[config.mk]
export PLATFORM = asap7
export DESIGN_NAME = spi_reg_master
export DESIGN_NICKNAME = d
export VERILOG_FILES = /design/src/rtl/spi_reg_pkg.sv /design/src/rtl/spi_half_tick.sv /design/src/rtl/spi_reg_master.sv
export SDC_FILE = /design/constraint.sdc
export NUM_CORES = 1
export LEC_CHECK = 0
export ABC_AREA = 1
export BUFFER_PORTS_ARGS = -buffer_cell BUFx4_ASAP7_75t_R
export CAP_MARGIN = 20
export CELL_PAD_IN_SITES_DETAIL_PLACEMENT = 0
export CELL_PAD_IN_SITES_GLOBAL_PLACEMENT = 1
export CORE_UTILIZATION = 54
export CORNER = TC
export CTS_BUF_LIST = BUFx4_ASAP7_75t_R BUFx8_ASAP7_75t_R
export DETAILED_ROUTE_END_ITERATION = 10
export GPL_ROUTABILITY_DRIVEN = 0
export GPL_TIMING_DRIVEN = 0
export PLACE_DENSITY = 0.91
export SLEW_MARGIN = 20
export SYNTH_ARGS = -nofsm -noshare
export SYNTH_HDL_FRONTEND = slang
export SYNTH_SLANG_ARGS = --single-unit
[constraint.sdc]
# times in ps, capacitances in fF
create_clock -name sys_clk -period 1270 [get_ports sys_clk]
set_input_delay 317.5 -clock sys_clk [delete_from_list [all_inputs] [get_ports sys_clk]]
set_output_delay 317.5 -clock sys_clk [all_outputs]
set_load 1 [all_outputs]
[src/rtl/spi_reg_pkg.sv]
// Shared frame geometry and FSM encoding for the SPI register initiator.
package spi_reg_pkg;

   localparam int ADDR_W        = 8;
   localparam int DATA_W        = 16;
   localparam int DUMMY_CYCLES  = 8;
   localparam int READ_FLAG_BIT = ADDR_W - 1;

   typedef enum logic [2:0] {
      ST_IDLE  = 3'd0,
      ST_SETUP = 3'd1,
      ST_HIGH  = 3'd2,
      ST_LOW   = 3'd3,
      ST_TAIL  = 3'd4,
      ST_GAP   = 3'd5
   } state_e;

   function automatic int frame_bits(input int aw, input int dw, input int dc);
      return aw + dc + dw;
   endfunction

endpackage

[src/rtl/spi_half_tick.sv]
// Loadable down-counter: done_o is high in the last cycle of a loaded interval,
// so a load of L at one edge lets the owner act on the L-th following edge.
module spi_half_tick
   import spi_reg_pkg::*;
#(
   parameter int W       = 8,
   parameter int RST_VAL = 1
) (
   input  logic         sys_clk,
   input  logic         sys_rst,
   input  logic         load_i,
   input  logic [W-1:0] val_i,
   output logic         done_o
);

   logic [W-1:0] cnt_q, cnt_d;

   always_comb begin
      cnt_d = cnt_q;
      if (load_i) begin
         cnt_d = val_i;
      end else if (cnt_q != '0) begin
         cnt_d = cnt_q - W'(1);
      end
   end

   always_ff @(posedge sys_clk or posedge sys_rst) begin
      if (sys_rst) begin
         cnt_q <= W'(RST_VAL);
      end else begin
         cnt_q <= cnt_d;
      end
   end

   assign done_o = (cnt_q == W'(1));

endmodule

[src/rtl/spi_reg_master.sv]
// SPI register-frame initiator: one accepted request becomes one mode-0 frame
// (address, dummy clocks, data, MSB first); captured MISO returns on rsp_valid.
module spi_reg_master
   import spi_reg_pkg::*;
#(
   parameter int ADDR_W       = spi_reg_pkg::ADDR_W,
   parameter int DATA_W       = spi_reg_pkg::DATA_W,
   parameter int DUMMY_CYCLES = spi_reg_pkg::DUMMY_CYCLES,
   parameter int CLK_DIV      = 2,
   parameter int CS_GAP       = 4
) (
   input  logic              sys_clk,
   input  logic              sys_rst,
   input  logic              req_valid,
   output logic              req_ready,
   input  logic              req_read,
   input  logic [ADDR_W-2:0] req_addr,
   input  logic [DATA_W-1:0] req_wdata,
   output logic              rsp_valid,
   output logic [ADDR_W-1:0] rsp_addr,
   output logic [DATA_W-1:0] rsp_rdata,
   output logic              busy,
   output logic              spi_clk,
   output logic              spi_mosi,
   input  logic              spi_miso,
   output logic              spi_cs_n
);

   localparam int N  = frame_bits(ADDR_W, DATA_W, DUMMY_CYCLES);
   localparam int TW = $clog2(((CLK_DIV > CS_GAP) ? CLK_DIV : CS_GAP) + 1);
   localparam int BW = $clog2(N + 1);

   state_e            state_q, state_d;
   logic [N-1:0]      tx_q, tx_d;
   logic [N-1:0]      rx_q, rx_d;
   logic [BW-1:0]     bit_q, bit_d;
   logic              cs_n_q, cs_n_d;
   logic              sck_q, sck_d;
   logic              busy_q, busy_d;
   logic              rsp_vld_q, rsp_vld_d;
   logic [ADDR_W-1:0] rsp_addr_q, rsp_addr_d;
   logic [DATA_W-1:0] rsp_rdata_q, rsp_rdata_d;
   logic              tick_load, tick_done;
   logic [TW-1:0]     tick_val;

   // Reset lands in GAP so the first request waits out a full CS_GAP interval.
   spi_half_tick #(.W(TW), .RST_VAL(CS_GAP)) u_tick (
      .sys_clk (sys_clk),
      .sys_rst (sys_rst),
      .load_i  (tick_load),
      .val_i   (tick_val),
      .done_o  (tick_done)
   );

   always_comb begin
      state_d     = state_q;
      tx_d        = tx_q;
      rx_d        = rx_q;
      bit_d       = bit_q;
      cs_n_d      = cs_n_q;
      sck_d       = sck_q;
      busy_d      = busy_q;
      rsp_vld_d   = 1'b0;
      rsp_addr_d  = rsp_addr_q;
      rsp_rdata_d = rsp_rdata_q;
      tick_load   = 1'b0;
      tick_val    = TW'(CLK_DIV);
      case (state_q)
         ST_IDLE: if (req_valid) begin
            // Dummy clocks keep driving the address LSB; reads send an all-zero data phase.
            tx_d      = {req_read, req_addr, {DUMMY_CYCLES{req_addr[0]}},
                         (req_read ? {DATA_W{1'b0}} : req_wdata)};
            cs_n_d    = 1'b0;
            busy_d    = 1'b1;
            bit_d     = '0;
            tick_load = 1'b1;
            state_d   = ST_SETUP;
         end
         ST_SETUP, ST_LOW: if (tick_done) begin
            sck_d     = 1'b1;
            tick_load = 1'b1;
            state_d   = ST_HIGH;
         end
         ST_HIGH: if (tick_done) begin
            sck_d     = 1'b0;
            rx_d      = {rx_q[N-2:0], spi_miso};
            tx_d      = {tx_q[N-2:0], 1'b0};
            bit_d     = bit_q + BW'(1);
            tick_load = 1'b1;
            state_d   = (bit_q == BW'(N - 1)) ? ST_TAIL : ST_LOW;
         end
         ST_TAIL: if (tick_done) begin
            cs_n_d      = 1'b1;
            tx_d        = '0;
            rsp_vld_d   = 1'b1;
            rsp_addr_d  = rx_q[N-1 -: ADDR_W];
            rsp_rdata_d = rx_q[DATA_W-1:0];
            tick_load   = 1'b1;
            tick_val    = TW'(CS_GAP);
            state_d     = ST_GAP;
         end
         ST_GAP: if (tick_done) begin
            busy_d  = 1'b0;
            state_d = ST_IDLE;
         end
         default: state_d = ST_GAP;
      endcase
   end

   always_ff @(posedge sys_clk or posedge sys_rst) begin
      if (sys_rst) begin
         state_q     <= ST_GAP;
         tx_q        <= '0;
         rx_q        <= '0;
         bit_q       <= '0;
         cs_n_q      <= 1'b1;
         sck_q       <= 1'b0;
         busy_q      <= 1'b0;
         rsp_vld_q   <= 1'b0;
         rsp_addr_q  <= '0;
         rsp_rdata_q <= '0;
      end else begin
         state_q     <= state_d;
         tx_q        <= tx_d;
         rx_q        <= rx_d;
         bit_q       <= bit_d;
         cs_n_q      <= cs_n_d;
         sck_q       <= sck_d;
         busy_q      <= busy_d;
         rsp_vld_q   <= rsp_vld_d;
         rsp_addr_q  <= rsp_addr_d;
         rsp_rdata_q <= rsp_rdata_d;
      end
   end

   assign req_ready = (state_q == ST_IDLE);
   assign rsp_valid = rsp_vld_q;
   assign rsp_addr  = rsp_addr_q;
   assign rsp_rdata = rsp_rdata_q;
   assign busy      = busy_q;
   assign spi_clk   = sck_q;
   assign spi_mosi  = tx_q[N-1];
   assign spi_cs_n  = cs_n_q;

endmodule

==> results.py, run 1 <==
metrics = {
    "critical_path": {
        "r2r-start": "state_q[1]",
        "ff2ff_path_depth": 8,
        "cp.required_ps": 953,
        "path_max_fanout": 4,
        "worstSetupPathType": "flip-flop to primary output",
        "cp.depth": 3,
        "cp_slowest_stage_delay_ps": 89,
        "cp.arrival_ps": 256,
        "rrSetupSlack_ps": 942,
        "crit_path_top_delay_cell": "DFFASRHQNx1",
        "critical-path-top-delay-family": "flip-flops",
        "r2r-end": "tx_q[5]",
        "setup.worst_path.end_class": "primary output",
        "worst-path-buf-inv": 1,
        "worstPathCellList": "NAND2x1 -> NOR2x2 -> BUFx4",
        "crit_path_start_kind": "flip-flop",
    },
    "die": {
        "die_w_um": 14.3,
        "io_pins": 58,
        "start_util": 0.547,
        "die_area_um2": 203,
        "core_area_um2": 148,
        "die_h_um": 14.3,
        "rows": 45,
    },
    "synthesis": {
        "synth_top_area_share": 0.486,
        "synth_top_flop_cell": "DFFASRHQNx1",
        "async_flop_share": 1.00,
        "ys_warn_count": 1,
        "synthCells": 547,
        "synth_area_um2": 81.1,
        "ys_types": 26,
        "synthTopCellsByArea": "DFFASRHQNx1 49%, OAI21x1 9.6%, AO21x1 7.2%",
        "ys_ff_latch": 104,
        "ys_seq_area_frac": 0.486,
        "yosysTopAreaCell": "DFFASRHQNx1",
        "syn_avg_cell_area_um2": 0.148,
    },
    "timing": {
        "period_minus_slack_ps": 574,
        "setup_viol": 0,
        "rsz0062_at_grt": "no",
        "final.setup.tns_ps": 0,
        "worst_slack_ps": 696,
        "slew_violations": 0,
        "slew_headroom": 0.636,
        "hold_violations": 0,
        "fmax_mhz": 1740,
        "post-route-period-util": 0.452,
        "worst_clock_skew_ps": 7.29,
        "worst_pin_slew_ps": 116,
    },
    "global_routing": {
        "grt_usage": 0.0875,
        "grt_pass1_vias": 5152,
        "gr-total-overflow": 0,
        "grt_pass1_wl_mm": 2.41,
        "grt_max_degree": 48,
    },
    "final_layout": {
        "n_fill_cell": 796,
        "antenna_cells": 0,
        "fin_cells": 815,
        "drive_gt1_frac": 0.211,
        "nNetsFinal": 748,
        "syn_to_final_growth_pct": 19.5,
        "postLayoutCellArea_um2": 96.9,
    },
    "cts": {
        "h-tree-depth": 3,
        "clock_sinks": 104,
        "cts_setup_buffers": 0,
        "cts_buffers": 9,
        "cts_tree": "built",
        "clockBufferDepth": 2,
        "cts.clk_slew.worst_paths_ps": 32,
        "holdBufCountCts": 0,
        "clk_latency_ps": 70,
        "cts-resized-gates": 0,
        "root_buffer": "BUFx4",
    },
    "drt": {
        "drt-initial-drc-count": 100,
        "routed_wl_mm": 1.39,
        "drc": 0,
        "wire_per_inst_um": 1.71,
        "via_per_inst": 6.46,
        "dr.pass1.iters": 4,
        "via_count": 5266,
        "antenna_left": 0,
        "wl_m3_um": 710,
        "wl_m2_um": 550,
        "m4RoutedLength_um": 104,
    },
    "hold_path": {
        "min_to": "rx_q[22]",
        "hp-class": "flip-flop to flip-flop",
        "hold_depth": 1,
        "hold_start": "rx_q[21]",
    },
    "pwr": {
        "ir_drop_uv": 1910,
        "clkPwrFrac": 0.160,
        "p_seq_frac": 0.314,
        "power.total_uw": 350,
        "internal_power_uw": 179,
        "p_sw_uw": 171,
        "power_leakage_uw": 0.0671,
        "comb_power_share": 0.526,
        "power_density_nw_per_um2": 3610,
        "switching_share": 0.489,
    },
    "placed_design": {
        "port-buffer-count": 57,
        "placed_cells": 799,
        "placed_area_um2": 94.9,
        "place_ws_ps": 748,
        "place_hpwl_mm": 1.01,
    },
    "run_status": {
        "outcome": "completed",
    },
    "run": {
        "drv_cap": 0,
    },
}
[per-stage QoR]
step / hold slack [ps] / util
floorplan: 54.7 / -
global placement: 55.9 / 0.634
global route: 54.4 / 0.654
detailed placement: 56.3 / 0.640
finish: 52.5 / 0.654
CTS: 52.2 / 0.654
[metal layers]
metal | track usage | vias to the layer above | part of all wire
M6 | 0 | 0 | 0
M7 | 0 | - | 0
M5 | 0.0187 | 0 | 0.021
M1 | - | 1989 | -
M3 | 0.176 | 247 | 0.51
M2 | 0.206 | 2988 | 0.39
M4 | 0.0273 | 42 | 0.075
[state kept, by name (all words and copies together), names as in the netlist]
signal	flops
rsp_valid	1
spi_clk	1
tx_q	32
bit_q	6
spi_cs_n	1
rx_q	32
rsp_addr	8
u_tick.cnt_q	3
rsp_rdata	16
state_q	3
busy	1
[cell usage after synthesis (3+ instances only)]
cell type and number:
NAND3x1 4, OAI21x1 67, BUFx6f 4, AND3x1 4, NAND2x1 62, INVx2 3, AOI21x1 9, NAND2x2 31
OAI22x1 25, INVx1 77, AO21x1 67, BUFx3 8, NOR2x1 41, NOR2x2 4, AND2x2 4, DFFASRHQNx1 104
BUFx2 19, OR3x1 4
[final cells by class]
class                   instances  area (µm²)  share of cell area
plain buffers                  31        2.67              0.0275
clock buffers                  11        1.27              0.0131
clock inverters                 5       0.773             0.00797
inverters                      81        3.67              0.0379
multi-input cells             330        35.4               0.365
flip-flops and latches        104        39.4               0.407
well taps                      90        2.62              0.0271
tie cells                     104        4.55              0.0469
repair buffers                 59        6.58              0.0679
[cell usage in the layout, fill, tap and decap left out, types with 8 or more instances in the layout]
| master | count |
|---|---|
| AOI21x1 | 9 |
| BUFx2 | 19 |
| OAI22x1 | 25 |
| INVx1 | 76 |
| NOR2x1 | 41 |
| TIEHIx1 | 104 |
| BUFx3 | 8 |
| DFFASRHQNx1 | 104 |
| AO21x1 | 67 |
| NAND2x2 | 31 |
| NAND2x1 | 62 |
| OAI21x1 | 67 |
| BUFx4 | 66 |
[cells by family after synthesis]
group                  synth area share
AO/OA/AOI/OAI                     0.234
AND/OR/NAND/NOR                   0.202
buffers and inverters            0.0776
flip-flops                        0.486
other                          0.000539
[power groups by stage]
stage                     Combinational (µW)  Clock, µW  Sequential (µW)
after floorplan                          162          0              111
after global placement                   181          0              112
after detailed placement                 184          0              112
after CTS                                185       56.9              110
after global routing                     193       59.7              111
final                                    184       56.1              110
[worst max-delay path by stage]
stage                from   endpoint  slack (ps)
2_1_floorplan     sys_rst   spi_cs_n         551
3_3_place_gp      sys_rst   spi_cs_n         417
3_5_place_dp     req_read    tx_q[3]         748
4_1_cts        state_q[1]  req_ready         694
5_1_grt        state_q[1]  req_ready         686
6_report       state_q[1]  req_ready         696
(Power assumes the default switching activity.)
==> run 2: changes to the inputs <==
--- a/config.mk
+++ b/config.mk
@@ -5,18 +5,18 @@
 export SDC_FILE = /design/constraint.sdc
 export NUM_CORES = 1
 export LEC_CHECK = 0
-export ABC_AREA = 1
+export ABC_AREA = 0
 export BUFFER_PORTS_ARGS = -buffer_cell BUFx4_ASAP7_75t_R
 export CAP_MARGIN = 20
 export CELL_PAD_IN_SITES_DETAIL_PLACEMENT = 0
 export CELL_PAD_IN_SITES_GLOBAL_PLACEMENT = 1
-export CORE_UTILIZATION = 54
+export CORE_UTILIZATION = 50
 export CORNER = TC
 export CTS_BUF_LIST = BUFx4_ASAP7_75t_R BUFx8_ASAP7_75t_R
 export DETAILED_ROUTE_END_ITERATION = 10
 export GPL_ROUTABILITY_DRIVEN = 0
 export GPL_TIMING_DRIVEN = 0
-export PLACE_DENSITY = 0.91
+export PLACE_DENSITY = 0.85
 export SLEW_MARGIN = 20
 export SYNTH_ARGS = -nofsm -noshare
 export SYNTH_HDL_FRONTEND = slang
==> constraint.sdc (replaced) <==
# times in ps, capacitances in fF
create_clock -name sys_clk -period 580 [get_ports sys_clk]
set_input_delay 145 -clock sys_clk [delete_from_list [all_inputs] [get_ports sys_clk]]
set_output_delay 145 -clock sys_clk [all_outputs]
set_load 1 [all_outputs]
==> run 2 against run 1 <==
Worst hold slack gained 3.2 ps. Clock power grew 89%. Register-to-register slack lost 640 ps. Global-route usage shrank 0.56 points. Clock-buffer cell count shrank 2. Synthesized area shrank 5.6%. Flip-flop and latch count is the same. Sequential power grew to 3.3 times the previous value. Sequential share of layout area grew 2.3 points. Total power grew to 2.6 times the previous value. First-iteration DRC count is the same. Design area shrank 5.3%. Critical path type unchanged. Largest power group unchanged. Highest routed layer unchanged.
==> results.py, run 2 <==
metrics = {
    "drt": {
        "routed_wl_mm": 1.34,
        "drc": 0,
        "wire_per_inst_um": 1.78,
        "antenna_left": 0,
        "dr.pass1.iters": 3,
        "via_per_inst": 6.61,
        "drt-initial-drc-count": 100,
        "via_count": 4968,
    },
    "timing": {
        "setup_viol": 0,
        "period_minus_slack_ps": 390,
        "rsz0062_at_grt": "no",
        "slew_violations": 0,
        "post-route-period-util": 0.673,
        "hold_violations": 0,
        "worst_slack_ps": 190,
        "slew_headroom": 0.760,
        "worst_clock_skew_ps": 5.28,
        "worst_pin_slew_ps": 76.7,
        "whs_ps": 55.8,
        "fmax_mhz": 2560,
    },
    "run_status": {
        "outcome": "completed",
    },
    "global_routing": {
        "grt_usage": 0.0819,
        "grt_pass1_vias": 4753,
        "gr-total-overflow": 0,
        "grt_pass1_wl_mm": 2.23,
        "grt_max_degree": 44,
    },
    "placed_design": {
        "place_ws_ps": 256,
        "port-buffer-count": 57,
        "place_hpwl_um": 969,
    },
    "final_layout": {
        "syn_to_final_growth_pct": 19.9,
        "antenna_cells": 0,
        "drive_gt1_frac": 0.304,
        "layout_common_cells": "104 x DFFASRHQNx1, 104 x TIEHIx1, 87 x AOI21x1",
        "nNetsFinal": 685,
        "final_core_util": 0.614,
    },
    "synthesis": {
        "synth.most_common_cell": "DFFASRHQNx1",
        "syn_avg_cell_area_um2": 0.158,
        "synthTopCellsByCount": "104 x DFFASRHQNx1, 87 x AOI21x1, 63 x INVx1",
        "yosysTopAreaCell": "DFFASRHQNx1",
        "synth_area_um2": 76.6,
        "synth_top_area_share": 0.515,
        "ys_warn_count": 1,
        "ys_types": 33,
        "async_flop_share": 1.00,
        "ys_seq_area_frac": 0.515,
        "synthCells": 484,
        "synth_top_flop_cell": "DFFASRHQNx1",
        "synthTopCellsByArea": "DFFASRHQNx1 51%, AOI21x1 13%, OA21x2 6.7%",
        "ys_ff_latch": 104,
    },
    "pwr": {
        "power_density_nw_per_um2": 9950,
        "p_sw_uw": 378,
        "clkPwrFrac": 0.116,
        "p_seq_frac": 0.396,
        "ir_drop_uv": 2970,
        "internal_power_uw": 536,
        "power.total_uw": 914,
        "switching_share": 0.414,
        "comb_power_share": 0.488,
        "power_leakage_uw": 0.0700,
    },
    "cts": {
        "cts_buffers": 9,
        "cts.clk_slew.worst_paths_ps": 31,
        "clk_latency_ps": 68,
        "clock_sinks": 104,
        "h-tree-depth": 3,
        "cts_setup_buffers": 0,
        "holdBufCountCts": 0,
        "clockBufferDepth": 2,
        "root_buffer": "BUFx4",
        "cts_tree": "built",
        "cts-resized-gates": 0,
    },
    "die": {
        "die_area_um2": 207,
        "start_util": 0.512,
        "rows": 45,
        "io_pins": 58,
        "die_w_um": 14.4,
        "die_h_um": 14.4,
        "core_area_um2": 150,
    },
    "run": {
        "drv_cap": 0,
    },
    "hold_path": {
        "min_to": "rx_q[22]",
        "hold_depth": 1,
        "hp-class": "flip-flop to flip-flop",
        "hold_start": "rx_q[22]",
    },
    "critical_path": {
        "ff2ff_path_depth": 6,
        "r2r-end": "rsp_rdata[2]",
        "worstSetupPathType": "flip-flop to primary output",
        "rrSetupSlack_ps": 303,
        "setup.worst_path.end_class": "primary output",
        "r2r-start": "state_q[0]",
        "path_max_fanout": 10,
        "cp.arrival_ps": 245,
        "crit_path_start_kind": "flip-flop",
        "cp.required_ps": 435,
    },
}
## run 2: cell types whose count changed after synthesis, moves of 14 or more
cell | previous run | this run
NOR2x1 | 41 | 3
OAI22x1 | 25 | 0
AND2x2 | 4 | 27
OA21x2 | 2 | 50
NAND2x1 | 62 | 6
AO21x1 | 67 | 4
AND3x1 | 4 | 43
AOI21x1 | 9 | 87
OAI21x1 | 67 | 8
AOI22x1 | 2 | 21
INVx1 | 77 | 63
NAND2x2 | 31 | 1
## run 2: per-stage QoR
step / TNS [ps] / instance area, µm² / instances
2_1_floorplan: 0 / 81.1 / 587
5_1_grt: 0 / 91.8 / 752
3_5_place_dp: 0 / 90.3 / 736
4_1_cts: 0 / 91.8 / 752
3_3_place_gp: -380 / 89.5 / 734
6_report: 0 / 91.8 / 752
## run 2: cell families after synthesis
logic type | share of synthesized area
AOI/OAI and AO/OA | 0.273
xor gates and xnor gates | 0.00419
buffers and inverters | 0.0929
DFF | 0.515
other | 0.000571
and+or+nand+nor | 0.115
## run 2: routing by layer
layer / vias to the layer above / wire length (µm) / global-route usage
M1: 1877 / - / -
M2: 2812 / 553 / 0.202
M3: 234 / 647 / 0.155
M4: 45 / 95 / 0.0191
M5: 0 / 41 / 0.0288
M6: 0 / 0 / 0
M7: - / 0 / 0
## run 2: cell type report
type,instances,area (µm²)
Buffer,36,4.30
Clock buffer,9,0.919
Clock inverter,7,0.569
Fill cell,843,57.8
Inverter,64,2.86
Multi-Input combinational cell,279,30.0
Sequential cell,104,39.4
Tap cell,90,2.62
Tie cell,104,4.55
Timing Repair Buffer,59,6.58
## run 2: worst max-delay path: stages, from the launching register on
cell         delay, ps
DFFASRHQNx1         63
BUFx6f              24
BUFx2               34
AND3x1              31
BUFx4               24
## run 2: power by group through the flow
stage               combinational [µW]  sequential [µW]  clock, µW
floorplan                          394              361          0
global placement                   437              369          0
detailed placement                 447              369          0
CTS                                447              362        108
global route                       468              367        115
finish                             446              362        106
## run 2: worst max-delay path by stage
stage / start / to / slack, ps / cells past startpoint
finish: state_q[2] / req_ready / 190 / 4
global route: state_q[2] / req_ready / 179 / 4
CTS: state_q[2] / req_ready / 189 / 4
detailed placement: req_read / tx_q[8] / 256 / 7
global placement: sys_rst / spi_cs_n / -96 / 2
floorplan: sys_rst / spi_cs_n / 33 / 1
